File: src/rtl/stage_if_fq.sv
// Fetch stage: PC sequencer driving a 1-cycle instruction memory, W-type macro
// expansion at queue write, and a small fetch queue handed to decode via valid/ready.
module stage_if_fq #(
  parameter int unsigned FQ_DEPTH  = 4,
  parameter logic [31:0] RESET_PC  = 32'h0,
  parameter logic [6:0]  WTYPE_OPC = 7'b0001011,
  parameter logic [2:0]  F3_INS1   = 3'b000,
  parameter logic [2:0]  F3_INS2   = 3'b001,
  parameter logic [2:0]  F3_INS3   = 3'b010,
  parameter logic [2:0]  F3_INS4   = 3'b011
) (
  input  logic        clk,
  input  logic        rst,
  input  logic        br_ctrl,
  input  logic [31:0] br_addr,
  output logic        imem_req,
  output logic [31:0] imem_addr,
  input  logic [31:0] imem_rdata,
  output logic        if_valid,
  input  logic        if_ready,
  output logic [34:0] if_inst,
  output logic [31:0] if_pc
);
  localparam int unsigned PW = $clog2(FQ_DEPTH);
  localparam int unsigned CW = PW + 1;
  localparam logic [CW-1:0] DEPTH_C = CW'(FQ_DEPTH);
  localparam logic [CW:0]   DEPTH_X = (CW+1)'(FQ_DEPTH);

  logic [31:0]   pc_q, pc_d;
  logic [PW-1:0] head_q, head_d, tail_q, tail_d;
  logic [CW-1:0] count_q, count_d;
  logic          inflight_q, inflight_d;
  logic          kill_q, kill_d;
  logic [31:0]   ipc_q, ipc_d;
  logic [34:0]   inst_mem_q [FQ_DEPTH];
  logic [34:0]   inst_mem_d [FQ_DEPTH];
  logic [31:0]   pc_mem_q   [FQ_DEPTH];
  logic [31:0]   pc_mem_d   [FQ_DEPTH];

  logic [CW:0]   occ;
  logic          issue, push, pop;
  logic [34:0]   expanded;

  always_comb begin
    expanded = {3'b000, imem_rdata};
    if (imem_rdata[6:0] == WTYPE_OPC) begin
      if (imem_rdata[14:12] == F3_INS1)
        expanded = {3'b100, imem_rdata[31:15], 3'b010, imem_rdata[11:7], 7'b0000011};
      else if (imem_rdata[14:12] == F3_INS2)
        expanded = {3'b010, imem_rdata[31:15], 3'b010, imem_rdata[11:7], 7'b0100011};
      else if (imem_rdata[14:12] == F3_INS3)
        expanded = {3'b100, 12'b0, imem_rdata[19:15], 3'b000, imem_rdata[11:7], 7'b0010011};
      else if (imem_rdata[14:12] == F3_INS4)
        expanded = {3'b001, 12'b0, imem_rdata[24:20], 3'b000, imem_rdata[11:7], 7'b0010011};
    end
  end

  always_comb begin
    occ   = {1'b0, count_q} + {{CW{1'b0}}, inflight_q};
    issue = rst && !br_ctrl && (occ < DEPTH_X);
    pop   = (count_q != '0) && if_ready && !br_ctrl;
    // A returning fetch may land in a full queue only when the head leaves the same cycle.
    push  = inflight_q && !kill_q && !br_ctrl && ((count_q < DEPTH_C) || pop);

    pc_d       = pc_q;
    head_d     = head_q;
    tail_d     = tail_q;
    count_d    = count_q;
    inflight_d = issue;
    kill_d     = 1'b0;
    ipc_d      = ipc_q;
    inst_mem_d = inst_mem_q;
    pc_mem_d   = pc_mem_q;

    if (br_ctrl) begin
      pc_d    = {br_addr[31:2], 2'b00};
      head_d  = '0;
      tail_d  = '0;
      count_d = '0;
      kill_d  = 1'b1;
    end else begin
      if (issue) begin
        pc_d  = pc_q + 32'd4;
        ipc_d = pc_q;
      end
      if (push) begin
        inst_mem_d[tail_q] = expanded;
        pc_mem_d[tail_q]   = ipc_q;
        tail_d             = tail_q + PW'(1);
      end
      if (pop) head_d = head_q + PW'(1);
      count_d = count_q + CW'(push) - CW'(pop);
    end
  end

  always_ff @(posedge clk) begin
    if (!rst) begin
      pc_q       <= RESET_PC;
      head_q     <= '0;
      tail_q     <= '0;
      count_q    <= '0;
      inflight_q <= 1'b0;
      kill_q     <= 1'b0;
      ipc_q      <= '0;
      inst_mem_q <= '{default: '0};
      pc_mem_q   <= '{default: '0};
    end else begin
      pc_q       <= pc_d;
      head_q     <= head_d;
      tail_q     <= tail_d;
      count_q    <= count_d;
      inflight_q <= inflight_d;
      kill_q     <= kill_d;
      ipc_q      <= ipc_d;
      inst_mem_q <= inst_mem_d;
      pc_mem_q   <= pc_mem_d;
    end
  end

  always_comb begin
    imem_req  = issue;
    imem_addr = {pc_q[31:2], 2'b00};
    if_valid  = rst && (count_q != '0);
    if_inst   = rst ? inst_mem_q[head_q] : '0;
    if_pc     = rst ? pc_mem_q[head_q] : '0;
  end
endmodule

File: config.mk
export PLATFORM = ihp-sg13g2
export DESIGN_NAME = stage_if_fq
export DESIGN_NICKNAME = d
export VERILOG_FILES = /design/src/rtl/stage_if_fq.sv
export SDC_FILE = /design/constraint.sdc
export NUM_CORES = 1
export LEC_CHECK = 0
export ABC_AREA = 1
export BUFFER_PORTS_ARGS = -buffer_cell sg13g2_buf_2
export CAP_MARGIN = 0
export CORE_MARGIN = 20
export CORE_UTILIZATION = 43
export DETAILED_ROUTE_END_ITERATION = 10
export PLACE_DENSITY_LB_ADDON = 0.08
export SETUP_SLACK_MARGIN = 0.2
export SYNTH_ARGS = -nofsm -noshare
export SYNTH_HDL_FRONTEND = slang
export SYNTH_SLANG_ARGS = --single-unit
File: constraint.sdc
create_clock -name clk -period 3.4 [get_ports clk]
set_clock_uncertainty 0.05 [all_clocks]
set_input_delay 0.34 -clock clk [delete_from_list [all_inputs] [get_ports clk]]
set_output_delay 0.34 -clock clk [all_outputs]
set_load 0.1 [all_outputs]
* Word level (Yosys, flattened, before mapping)
Cells that the tools add are included. W data, S select, Z words.
Word-level totals: register bits after elaboration 341
Cells by class: add/sub/neg operators 6, order comparisons 5, equal/unequal tests 4, multiplexer cells 22, bitwise gates (word level) 4, reductions and logical operators 18
Operators by type and width (count):
- $mux W35 | 8
- $mux W32 | 6
- $bwmux W140 | 1
- $bwmux W128 | 1
- $bmux W35 S2 | 1
- $demux W35 S2 | 1
- $bmux W32 S2 | 1
- $demux W32 S2 | 1
- $mux W33 | 1
- $add A32 B3 Y32 const B | 1
- $logic_and A1 B1 Y1 | 9
- $eq A7 B4 Y1 const B | 1
- $eq A3 B2 Y1 const B | 2
- $ge A3 B3 Y1 const B | 2
- $not A2 Y3 | 2
- $add A2 B1 Y2 const B | 2
- $add A3 B1 Y4 | 1
- $lt A4 B3 Y1 const B | 1
- $reduce_and A2 Y1 | 2
- $add A3 B1 Y3 | 1
- $eq A3 B1 Y1 const B | 1
- $logic_not A3 Y1 | 1
- $lt A3 B1 Y1 const B | 1
- $lt A3 B3 Y1 const B | 1
- 8 further kinds | 10

* Longest topological paths before layout
Gate-level depths: netlist of run 1.
word-level depth 7, depth in mapped cells 15, gate-level depth less buffers 15

* Worst setup path before layout of run 1
Ideal clock, no wire load.
kind register -> register, start register pc_q[3], end register pc_q[29], arrival 2.510 ns, required time 3.225 ns, slack 0.716 ns, cell stages (with the launch flop) 16, buffers on the path 0, period minus slack after synthesis 2.684 ns, cells stage by stage dfrbpq_1 -> nand2_2 -> nor3_2 -> nand4_1 -> nor3_2 -> nand4_1 -> nor3_2 -> nand4_1 -> nor3_2 -> nand4_1 -> nor3_2 -> nand3_1 -> nand2b_2 -> nand2_2 -> nand2_2 -> a21oi_2
On the way: cells in the longest elaborated chain, start to end 3
RTL lines:
- start, declared | line 29 | logic [31:0] pc_q, pc_d;
- start signal, assigned | line 108 | pc_q <= pc_d;
- $add A32 B3 Y32 | line 83 | pc_d = pc_q + 32'd4;
- $mux W32 | line 82 | if (issue) begin
- $mux W32 | line 75 | if (br_ctrl) begin
Every way passes these cells. The select of a mux whose other input is x is not followed. A chain may end at the register's enable or synchronous reset.

* Worst setup path after layout of run 1
Same ends and word-level chain as after synthesis.

==> summary.txt, run 1 <==
Die
  • Tap Cells: 0
  • Initial core utilization: between 40% and 50%
  • # IOs: 169
  • Die Width: around 300 um
  • Die area: around 90000 um2
  • Die span in y: approximately 300 um
  • Rows: 68
  • Core Region: between 60000 and 70000 um2

CTS
  • Total CTS buffers: approximately 50
  • Clock Pin Slew Worst Setup and Hold Paths: 30 ps
  • Clock sinks: roughly 330
  • Root Driver: buf_8
  • Worst-Skew Late Latency: 320 ps
  • Clk buf depth: 3
  • Hold Buf Count CTS: 0
  • H-tree levels: 3
  • Post-cts resize count: 0
  • CTS tree: built
  • Setup Buffers After CTS: 0

Timing
  • Hold_ws: 146 ps
  • Slew Limit Fails: 0
  • Max-fanout violation count: 0
  • Fin crit period: about 2900 ps
  • Setup TNS: 0 ps
  • Slew headroom: ~82%
  • Final WS setup: 526 ps
  • Final period utilization: a little over four fifths
  • Least-Margin Pin Slew: between 400 and 500 ps
  • Final hold vios: 0
  • Setup violators final: 0
  • Achievable Freq: approximately 350 MHz
  • RSZ-0062 raised after global routing: no

Critical path
  • Crit-path max cell delay: approximately 300 ps
  • Worst EP required: 3540 ps
  • Slowest cell on crit path: nand4_1
  • Critical path startpoint category: register
  • CP Class: register to register
  • CP arrival: about 3000 ps
  • CP max FO: 5
  • R2r startpoint: pc_q[3]$_SDFFE_PN0P_
  • Crit. End Element: register
  • Most frequent CP cell: nor3_2
  • Worst path cell trace: nand2_2 > nor3_2 > nand4_1 > nor3_2 > nand4_1 > nor3_2 > nand4_1 > nor3_2 > nand4_1 > nor3_2 > nand3_1 > nand2b_2 > nand2_2 > nand2_2 > a21oi_2
  • Crit path from: pc_q[3]$_SDFFE_PN0P_

Detailed routing
  • Vias: between 10000 and 15000
  • Metal2 Wirelength: just over 30 mm
  • 1st-pass router iterations: 4
  • Vias/cell: roughly 5.7
  • Avg WL per Cell: roughly 24 um
  • DRT Wirelength: 60.0 mm
  • WL Metal3: 28.1 mm
  • Final antenna-violating net count: 0
  • Initial drt markers: about 640
  • # DRC: 0
  • Max Used Layer: Metal4
  • Routed wl Metal4: approximately 1.4 mm

Yosys
  • Post-synthesis cell type count: 32
  • Count leader, synth: a21oi_1
  • Cell taking the most area after synthesis: dfrbpq_1
  • Post-synth top area share: 55.3%
  • Synth top cells by count: a21oi_1 (506), o21ai_1 (417), dfrbpq_1 (329)
  • YS warnings: 1
  • Synth top area cells: dfrbpq_1 (55%), a21oi_1 (16%), o21ai_1 (13%), inv_1 (4.5%), buf_1 (4.0%)
  • Synthesized flop and latch total: about 330
  • Sequential cell area fraction in the yosys report: between 50% and 60%
  • Syn_area_per_cell: around 15 um2
  • Ys flop type: dfrbpq_1
  • Post-Syn Area: between 20000 and 30000 um2
  • Cells after synthesis: 1887

Min path
  • HP Start: br_addr[2]
  • Hold crit path type: input port to register

Status
  • Outcome: completed

Pwr
  • PD cells: roughly 260 nW/um2
  • Leakage power: roughly 2100 nW
  • Maximum vdd drop: 5.57 mV

Finish
  • Antenna Cells: 0
  • P&R area growth vs syn: 23.1%
  • # nets final: around 2600
  • Layout cell share with drive strength beyond 1: under 10%
  • Fillers: roughly 3900
  • Final Util: a little over half

Global route
  • Overall routing resource usage: ~8.6%
  • Pin count of the biggest net entering global routing: 9
  • Initial antenna violation count: 0
  • Number of global-route vias before repair: around 15000
  • Global-route wire length before repair: 94.0 mm
  • GRT overflow: 0

Place
  • Pre-CTS WS: ~570 ps
  • Routability cong.: ~0.52
  • Number of port buffers: between 150 and 200
  • Post-DP HPWL: 46.3 mm

Job
  • Max-Cap Viols: 0
[sequential cells by signal, indices dropped and copies added (netlist names)]
name	cells
inst_mem_q	140
inflight_q	1
head_q	2
ipc_q	30
count_q	3
pc_mem_q	120
tail_q	2
pc_q	30
kill_q	1
[critical path, delay by kind of cell (launching register included)]
| kind | cells | cell delay, ps |
|---|---|---|
| AOI/OAI and AO/OA | 1 | 50 |
| DFF | 1 | 240 |
| and+or+nand+nor | 14 | 2390 |
[cell families after synthesis]
logic type,count (synthesis),synth area share [%]
buffers and inverters,414,9.02
other,2,0.0498
AOI/OAI and AO/OA,954,29.9
xor gates and xnor gates,5,0.249
DFF,329,55.3
and+or+nand+nor,183,5.44
[power breakdown]
part / total, mW / internal (mW) / switching [mW]
combinational: 0.519 / 0.122 / 0.397
clock: 3.44 / 2.28 / 1.16
sequential: 5.38 / 5.34 / 0.0387
total: 9.34 / 7.74 / 1.60
[per-layer routing]
metal	vias to the layer above	global-route usage, %
Metal5	-	0
Metal4	0	0.0857
Metal3	214	14.6
Metal2	6327	20.3
Metal1	7581	-
[metrics by stage]
step | total power, mW | std cells | area, um2
2_1_floorplan | 5.79 | 2218 | 31500
3_3_place_gp | 5.94 | 2440 | 33400
3_5_place_dp | 5.94 | 2440 | 33400
4_1_cts | 9.39 | 2499 | 35900
5_1_grt | 9.58 | 2499 | 35900
6_report | 9.34 | 2499 | 35900
[placed cells by master, fill, tap and decap left out, types with 27 or more instances in the layout]
cell type and count:
nand3_1 33, o21ai_1 417, buf_1 223, a21oi_1 506, a22oi_1 27, buf_16 50
dfrbpq_1 329, inv_1 244, nand2_1 42, nand2b_1 29, nor2_1 36, buf_2 166
tiehi 329
[final cells by class]
class / count / area, um2 / area share, %
flip-flops and latches: 329 / 16100 / 44.9
multi-input cells: 1142 / 10400 / 28.9
inverters: 246 / 1340 / 3.75
repair buffers: 390 / 3170 / 8.84
clock inverters: 1 / 5.44 / 0.0152
tie cells: 333 / 2420 / 6.74
clock buffers: 58 / 2430 / 6.79
[path summary, 6_finish.rpt]
check / cells after the start / end / slack [ps]
max: 15 / pc_q[29]$_SDFFE_PN0P_ / 530
min: 3 / pc_q[2]$_SDFFE_PN0P_ / 150
max reg2reg: 15 / pc_q[29]$_SDFFE_PN0P_ / 530
min reg2reg: 2 / inst_mem_q[125]$_SDFFE_PN0P_ / 240
No activity file was read; power rests on OpenSTA's default activity.
==> run 2: changes to the inputs <==
Clock period 3.4 ns to 2.4 ns, I/O delays scaled along.
==> run 2 against run 1 <==
- design area is 1.9% higher
- routed wire length is 2.3% higher
- worst hold slack worse by 98 ps
- total power is 42% higher
- sequential power is 42% higher
- non-clock buffer count is 38 higher
- fmax is 29% higher
- global-route usage is 0.18 points higher
- first-iteration DRC count is 7.8% lower
- sequential share of layout area is 0.80 points lower
- register-to-register slack worse by 350 ps
- core utilization is 1.0 points higher
- critical path type unchanged
- largest cell class unchanged
==> summary.txt, run 2 (synthesis gave the netlist of run 1 again) <==
CTS
  • Root Driver: buf_8
  • Clock Pin Slew Worst Setup and Hold Paths: 30 ps (about the same)
  • H-tree levels: 3 (unchanged)
  • Clk buf depth: 3 (unchanged)
  • Hold Buf Count CTS: 0 (unchanged)
  • Worst-Skew Late Latency: 320 ps (about the same)
  • CTS tree: built
  • Total CTS buffers: 51 (unchanged)
  • Clock sinks: 329 (unchanged)

Detailed routing
  • Vias/cell: 5.61 (-0.74%)
  • Final antenna-violating net count: 0 (unchanged)
  • Routed wl Metal4: 1.21 mm (-10%)
  • Avg WL per Cell: 24.2 um (+0.72%)
  • # DRC: 0 (unchanged)
  • Initial drt markers: 591 (-7.8%)
  • 1st-pass router iterations: 5 (+1)
  • Vias: 14200 (+0.77%)
  • WL Metal3: 28.9 mm (+2.8%)
  • DRT Wirelength: 61.4 mm (+2.3%)
  • Metal2 Wirelength: 31.3 mm (+2.3%)

Timing
  • Final WS setup: 173 ps (-353 ps)
  • RSZ-0062 raised after global routing: yes
  • Max-fanout violation count: 0 (unchanged)
  • Fin crit period: 2230 ps (-647 ps)
  • Setup violators final: 0 (unchanged)
  • Setup TNS: 0 ps (unchanged)
  • Final hold vios: 0 (unchanged)
  • Least-Margin Pin Slew: 466 ps (+17.7 ps)
  • Achievable Freq: 449 MHz (+29%)
  • Slew Limit Fails: 0 (unchanged)
  • Final period utilization: 92.8% (+8.3 points)
  • Slew headroom: 81.4% (-0.70 points)

Finish
  • Finished Layout Cells: 2537 (+1.5%)
  • Most common cell after layout, fill and taps aside: a21oi_1
  • Regs by FF count: inst_mem_q (140), pc_mem_q (120)
  • Layout cell share with drive strength beyond 1: 10.3% (+0.68 points)
  • Max FFs per register: 140 (unchanged)
  • Fillers: 3814 (-1.2%)
  • Most frequent cells in the layout: a21oi_1 (506), o21ai_1 (417), tiehi (329), dfrbpq_1 (323), buf_1 (247)
  • P&R area growth vs syn: 25.4%
  • Register area: 16100 um2 (about the same)
  • Area occupied by multi-input gates: 10400 um2 (unchanged)
  • Antenna Cells: 0 (unchanged)
  • Largest register by flop count: inst_mem_q
  • # nets final: 2599 (+1.5%)

Die
  • Die span in y: 300 um (unchanged)
  • Tap Cells: 0 (unchanged)
  • Core Region: 66900 um2 (unchanged)
  • Die area: 90200 um2 (unchanged)
  • Die Width: 300 um (unchanged)
  • Initial core utilization: 43.6% (unchanged)
  • Rows: 68 (unchanged)
  • # IOs: 169 (unchanged)

Global route
  • Routing usage on Metal2: 20.6% (+0.29 points)
  • Number of global-route vias before repair: 14700 (+0.91%)
  • Overall routing resource usage: 8.80% (+0.18 points)
  • GRT Metal3 Usage: 15.1% (+0.49 points)
  • Initial antenna violation count: 0 (unchanged)
  • Metal4 GRT Util: 0% (-0.086 points)
  • GRT overflow: 0 (unchanged)
  • Busiest grt layer: Metal2
  • Pin count of the biggest net entering global routing: 9 (unchanged)
  • Global-route wire length before repair: 95.6 mm (+1.6%)

Status
  • Outcome: completed

Place
  • Cells after DPL: 2459 (+0.78%)
  • Pre-CTS WS: 68.4 ps (-498 ps)
  • Number of port buffers: 162 (unchanged)
  • Post-DP HPWL: 47.4 mm (+2.3%)
  • Routability cong.: 0.525 (about the same)

Pwr
  • Power Internal: 11.0 mW (+42%)
  • Switching Power: 2.27 mW (+42%)
  • Leakage power: 2070 nW (-1.2%)
  • Total Power: 13.3 mW (+42%)
  • Sw Share: 17.1% (about the same)
  • Maximum vdd drop: 10.8 mV (+94%)
  • PD cells: 363 nW/um2 (+39%)
  • Clock power frac: 36.7% (about the same)
  • Sequential share of power: 57.5% (about the same)
  • Logic pwr share: 5.7% (about the same)

Critical path
  • Slowest cell on crit path: dfrbpq_2
  • CP Class: register to register
  • Crit-path max cell delay: 190 ps (-110 ps)
  • Worst EP required: 2540 ps (-1000 ps)
  • Critical path's top delay family: simple AND/OR/NAND/NOR gates
  • Crit path buffers/inverters: 2 (+2)
  • CP max FO: 4 (-1)
  • CP arrival: 2370 ps (-650 ps)
  • Crit. End Element: register
  • Critical path startpoint category: register
  • Most frequent CP cell: nor3_2
  • Worst path cell trace: nand2_2 > nor3_2 > nand4_1 > nor3_2 > nand4_1 > nor3_2 > nand4_1 > buf_2 > nor3_2 > nand4_1 > nor3_2 > buf_1 > nand2_2 > nor2b_2 > nor2_1 > or2_1 > a21oi_1

Min path
  • Hold crit path type: input port to register

Job
  • Max-Cap Viols: 0 (unchanged)
run 2: cell count changes in the layout (fill, tap and decap cells not counted):
cell / before / now
dfrbpq_2: 0 / 6
inv_4: 0 / 1
buf_1: 223 / 247
buf_16: 50 / 58
dfrbpq_1: 329 / 323
buf_8: 9 / 13
inv_1: 244 / 243
buf_4: 0 / 2
run 2: worst register-to-register path: stages, from the launching register on:
cell,delay (ps)
dfrbpq_2,190
nand2_2,60
nor3_2,120
nand4_1,180
nor3_2,140
nand4_1,180
nor3_2,130
nand4_1,110
buf_2,110
nor3_2,80
nand4_1,150
nor3_2,150
buf_1,120
nand2_2,70
nor2b_2,70
nor2_1,40
or2_1,110
a21oi_1,60
run 2: cell type report:
cell class	instances	share of cell area, %
clock buffer	58	6.66
clock inverter	1	0.0149
inverter	246	3.69
multi-input combinational	1142	28.4
sequential	329	44.1
tie	333	6.61
timing repair buffer	428	10.5
run 2: through the flow:
stage	util, %	area [um2]	hold slack, ps
detailed placement	50.8	34000	230
global placement	50.8	34000	227
CTS	54.6	36500	21.3
global route	54.7	36500	29.3
finish	54.7	36500	48.4
floorplan	-	31600	217
run 2: layer usage:
metal	vias up	share of wire, %
Metal5	-	0
Metal4	0	2.0
Metal3	209	47
Metal2	6373	51
Metal1	7649	-
run 2: repair_timing:
action | in CTS | in global routing
setup buffers | 11 | 8
pin swaps | 3 | 6
gates resized for setup | 4 | 3
setup endpoints to repair | 11 | 37
run 2: worst paths after layout:
check	startpoint	endpoint	slack, ps	depth (start not counted)
hold / removal	br_addr[2]	pc_q[2]$_SDFFE_PN0P_	50	3
setup reg to reg	pc_q[3]$_SDFFE_PN0P_	pc_q[30]$_SDFFE_PN0P_	170	17
setup / recovery	pc_q[3]$_SDFFE_PN0P_	pc_q[30]$_SDFFE_PN0P_	170	17
hold reg to reg	inst_mem_q[25]$_SDFFE_PN0P_	inst_mem_q[25]$_SDFFE_PN0P_	240	2
run 2: power groups by stage:
stage / registers [mW] / logic, mW / clock network (mW)
2_1_floorplan: 7.77 / 0.435 / 0
3_3_place_gp: 7.69 / 0.744 / 0
3_5_place_dp: 7.69 / 0.747 / 0
4_1_cts: 7.63 / 0.754 / 4.94
5_1_grt: 7.64 / 0.833 / 5.13
6_report: 7.63 / 0.757 / 4.87
==> run 3: changes to the inputs <==
Settings changed: PLACE_DENSITY set to 0.7, PLACE_DENSITY_LB_ADDON 0.08 to unset.
==> run 3 against run 2 <==
- global-route usage grew 0.10 points
- worst hold slack got worse by 8.0 ps
- critical path type unchanged
- flip-flop and latch count did not move
- die area unchanged
- highest routed layer is now Metal5
- sequential power hardly changed
- largest cell class unchanged
- critical path depth increased by 5
- clock-buffer cell count stayed put
- sequential share of layout area fell by 2.3 points
==> summary.txt, run 3 (synthesis gave the netlist of run 1 again) <==
Timing
  • Slew Limit Fails: 0 (unchanged)
  • Fin crit period: 2330 ps (+103 ps)
  • RSZ-0062 raised after global routing: yes
  • Final period utilization: 97.1% (+4.3 points)
  • Setup violators final: 0 (unchanged)
  • Slew headroom: 85.4% (+4.0 points)
  • Achievable Freq: 429 MHz (-4.4%)
  • Max-fanout violation count: 0 (unchanged)
  • Hold_ws: 40.4 ps (-8.01 ps)
  • Final hold vios: 0 (unchanged)
  • Final WS setup: 69.5 ps (-103 ps)
  • Least-Margin Pin Slew: 366 ps (-99.7 ps)

Finish
  • Largest register by flop count: inst_mem_q
  • Most frequent cells in the layout: a21oi_1 (501), o21ai_1 (417), tiehi (329), dfrbpq_1 (324), buf_1 (251)
  • Regs by FF count: inst_mem_q (140), pc_mem_q (120)
  • Finished Layout Cells: 2544 (+0.28%)
  • Antenna Cells: 0 (unchanged)
  • P&R area growth vs syn: 32.3%
  • Register area: 16100 um2 (about the same)
  • # nets final: 2606 (+0.27%)
  • Area occupied by multi-input gates: 10400 um2 (+0.40%)
  • Max FFs per register: 140 (unchanged)
  • Layout cell share with drive strength beyond 1: 10.8% (+0.48 points)
  • Finished layout cell area: 38500 um2 (+5.5%)
  • Most common cell after layout, fill and taps aside: a21oi_1
  • Fillers: 3544 (-7.1%)

Global route
  • Overall routing resource usage: 8.90% (+0.10 points)
  • Pin count of the biggest net entering global routing: 9 (unchanged)
  • Initial antenna violation count: 0 (unchanged)
  • GRT overflow: 0 (unchanged)
  • Number of global-route vias before repair: 14900 (+1.4%)
  • Global-route wire length before repair: 97.1 mm (+1.6%)

Critical path
  • R2r setup slk: 70 ps (-100 ps)
  • Crit-path max cell delay: 200 ps (about the same)
  • FF-to-FF path depth: 22 (+5)
  • Most frequent CP cell: buf_1
  • Crit path buffers/inverters: 11 (+9)
  • CP Class: register to register
  • Critical path's top delay family: simple AND/OR/NAND/NOR gates
  • R2r startpoint: pc_q[3]$_SDFFE_PN0P_
  • Slowest cell on crit path: dfrbpq_2
  • Critical path startpoint category: register
  • Worst path cell trace: nand2_2 > nor3_2 > nand4_1 > nor3_2 > nand4_1 > buf_2 > nor3_2 > nand4_1 > buf_1 > buf_1 > buf_1 > buf_1 > buf_1 > buf_1 > buf_1 > buf_1 > buf_2 > nor2_2 > inv_2 > nand2_2 > nand3_1 > a21oi_1
  • Worst EP required: 2540 ps (about the same)
  • CP arrival: 2470 ps (+100 ps)
  • Crit. End Element: register
  • Worst flop-to-flop path endpoint: pc_q[20]$_SDFFE_PN0P_
  • CP max FO: 4 (unchanged)

Detailed routing
  • Vias/cell: 5.80 (+3.3%)
  • WL Metal3: 29.3 mm (+1.2%)
  • Final antenna-violating net count: 0 (unchanged)
  • 1st-pass router iterations: 5 (unchanged)
  • Initial drt markers: 701 (+19%)
  • # DRC: 0 (unchanged)
  • Routed wl Metal4: 1.66 mm (+37%)
  • DRT Wirelength: 62.4 mm (+1.6%)
  • Avg WL per Cell: 24.5 um (+1.3%)
  • Vias: 14700 (+3.6%)
  • Metal2 Wirelength: 31.4 mm (+0.57%)

Pwr
  • Maximum vdd drop: 10.9 mV (+0.44%)
  • PD cells: 346 nW/um2 (-4.5%)
  • Leakage power: 2040 nW (-1.1%)

Place
  • Pre-CTS WS: 182 ps (+113 ps)
  • Dpl cell area: 35900 um2 (+5.6%)
  • Cells after DPL: 2459 (unchanged)
  • Routability cong.: 0.542 (+3.2%)
  • Number of port buffers: 162 (unchanged)
  • Post-DP HPWL: 48.4 mm (+2.1%)

CTS
  • Hold Buf Count CTS: 0 (unchanged)
  • CTS tree: built
  • Clk buf depth: 3 (unchanged)
  • Root Driver: buf_8
  • H-tree levels: 3 (unchanged)
  • Clock sinks: 329 (unchanged)
  • Clock Pin Slew Worst Setup and Hold Paths: 30 ps (about the same)
  • Worst-Skew Late Latency: 330 ps (about the same)
  • Total CTS buffers: 51 (unchanged)

Die
  • Core Region: 66900 um2 (unchanged)
  • Rows: 68 (unchanged)
  • Die Width: 300 um (unchanged)
  • Die span in y: 300 um (unchanged)
  • Tap Cells: 0 (unchanged)
  • Initial core utilization: 43.6% (unchanged)
  • Die area: 90200 um2 (unchanged)
  • # IOs: 169 (unchanged)

Min path
  • Hold crit path type: input port to register
  • Hold EP: pc_q[2]$_SDFFE_PN0P_
  • HP Start: br_addr[2]
  • Worst Hold Depth: 3 (unchanged)

Job
  • Max-Cap Viols: 0 (unchanged)

Status
  • Outcome: completed
==> run 3: cell count changes in the layout (fill, tap and decap cells not counted), moves of 4 or more <==
cell     change
buf_8        -4
a21oi_1      -5
buf_2       -47
buf_16      +54
buf_1        +4
a21oi_2      +5
==> run 3: final cells by class <==
cell class	instances	area share [%]
sequential	329	41.8
multi-input combinational	1142	27.0
timing repair buffer	435	15.0
clock buffer	58	6.32
tie	333	6.27
inverter	246	3.50
clock inverter	1	0.0141
==> run 3: metal layers <==
| layer | vias to the layer above | global-route usage (%) | part of all wire, % |
|---|---|---|---|
| Metal5 | - | 0 | 0.0064 |
| Metal4 | 2 | 0.0714 | 2.7 |
| Metal3 | 359 | 15.1 | 47 |
| Metal2 | 6705 | 21.0 | 50 |
| Metal1 | 7681 | - | - |
==> run 3: worst min-delay path, stage by stage <==
cell	delay, ps
buf_2	60
nand2_1	40
o21ai_1	40
==> run 3: how the worst max path moves through the flow <==
| stage | start | endpoint | slack (ps) | cells past startpoint |
|---|---|---|---|---|
| 2_1_floorplan | pc_q[3]$_SDFFE_PN0P_ | pc_q[29]$_SDFFE_PN0P_ | -100 | 15 |
| 3_3_place_gp | pc_q[3]$_SDFFE_PN0P_ | pc_q[29]$_SDFFE_PN0P_ | 200 | 15 |
| 3_5_place_dp | pc_q[3]$_SDFFE_PN0P_ | pc_q[29]$_SDFFE_PN0P_ | 180 | 15 |
| 4_1_cts | pc_q[3]$_SDFFE_PN0P_ | pc_q[28]$_SDFFE_PN0P_ | 210 | 15 |
| 5_1_grt | pc_q[3]$_SDFFE_PN0P_ | pc_q[28]$_SDFFE_PN0P_ | -50 | 16 |
| 6_report | pc_q[3]$_SDFFE_PN0P_ | pc_q[20]$_SDFFE_PN0P_ | 70 | 22 |
==> run 3: power by group <==
group / switching [mW] / total (mW) / internal (mW)
sequential: 0.0566 / 7.63 / 7.57
combinational: 0.592 / 0.858 / 0.266
clock: 1.63 / 4.86 / 3.22
total: 2.28 / 13.3 / 11.1
==> run 3: what timing repair did <==
action | 4_1_cts | 5_1_grt
resized for setup | 3 | 18
pin swaps | 2 | 9
endpoints found under the setup margin | 11 | 30
hold endpoints to repair | 0 | 0
setup buffers | 13 | 13
==> run 3: metrics by stage <==
| stage | setup TNS [ps] | total power, mW | util (%) |
|---|---|---|---|
| floorplan | -216 | 8.21 | - |
| global placement | 0 | 8.51 | 53.6 |
| detailed placement | 0 | 8.53 | 53.6 |
| CTS | 0 | 13.4 | 57.4 |
| global route | -179 | 13.6 | 57.6 |
| finish | 0 | 13.3 | 57.6 |
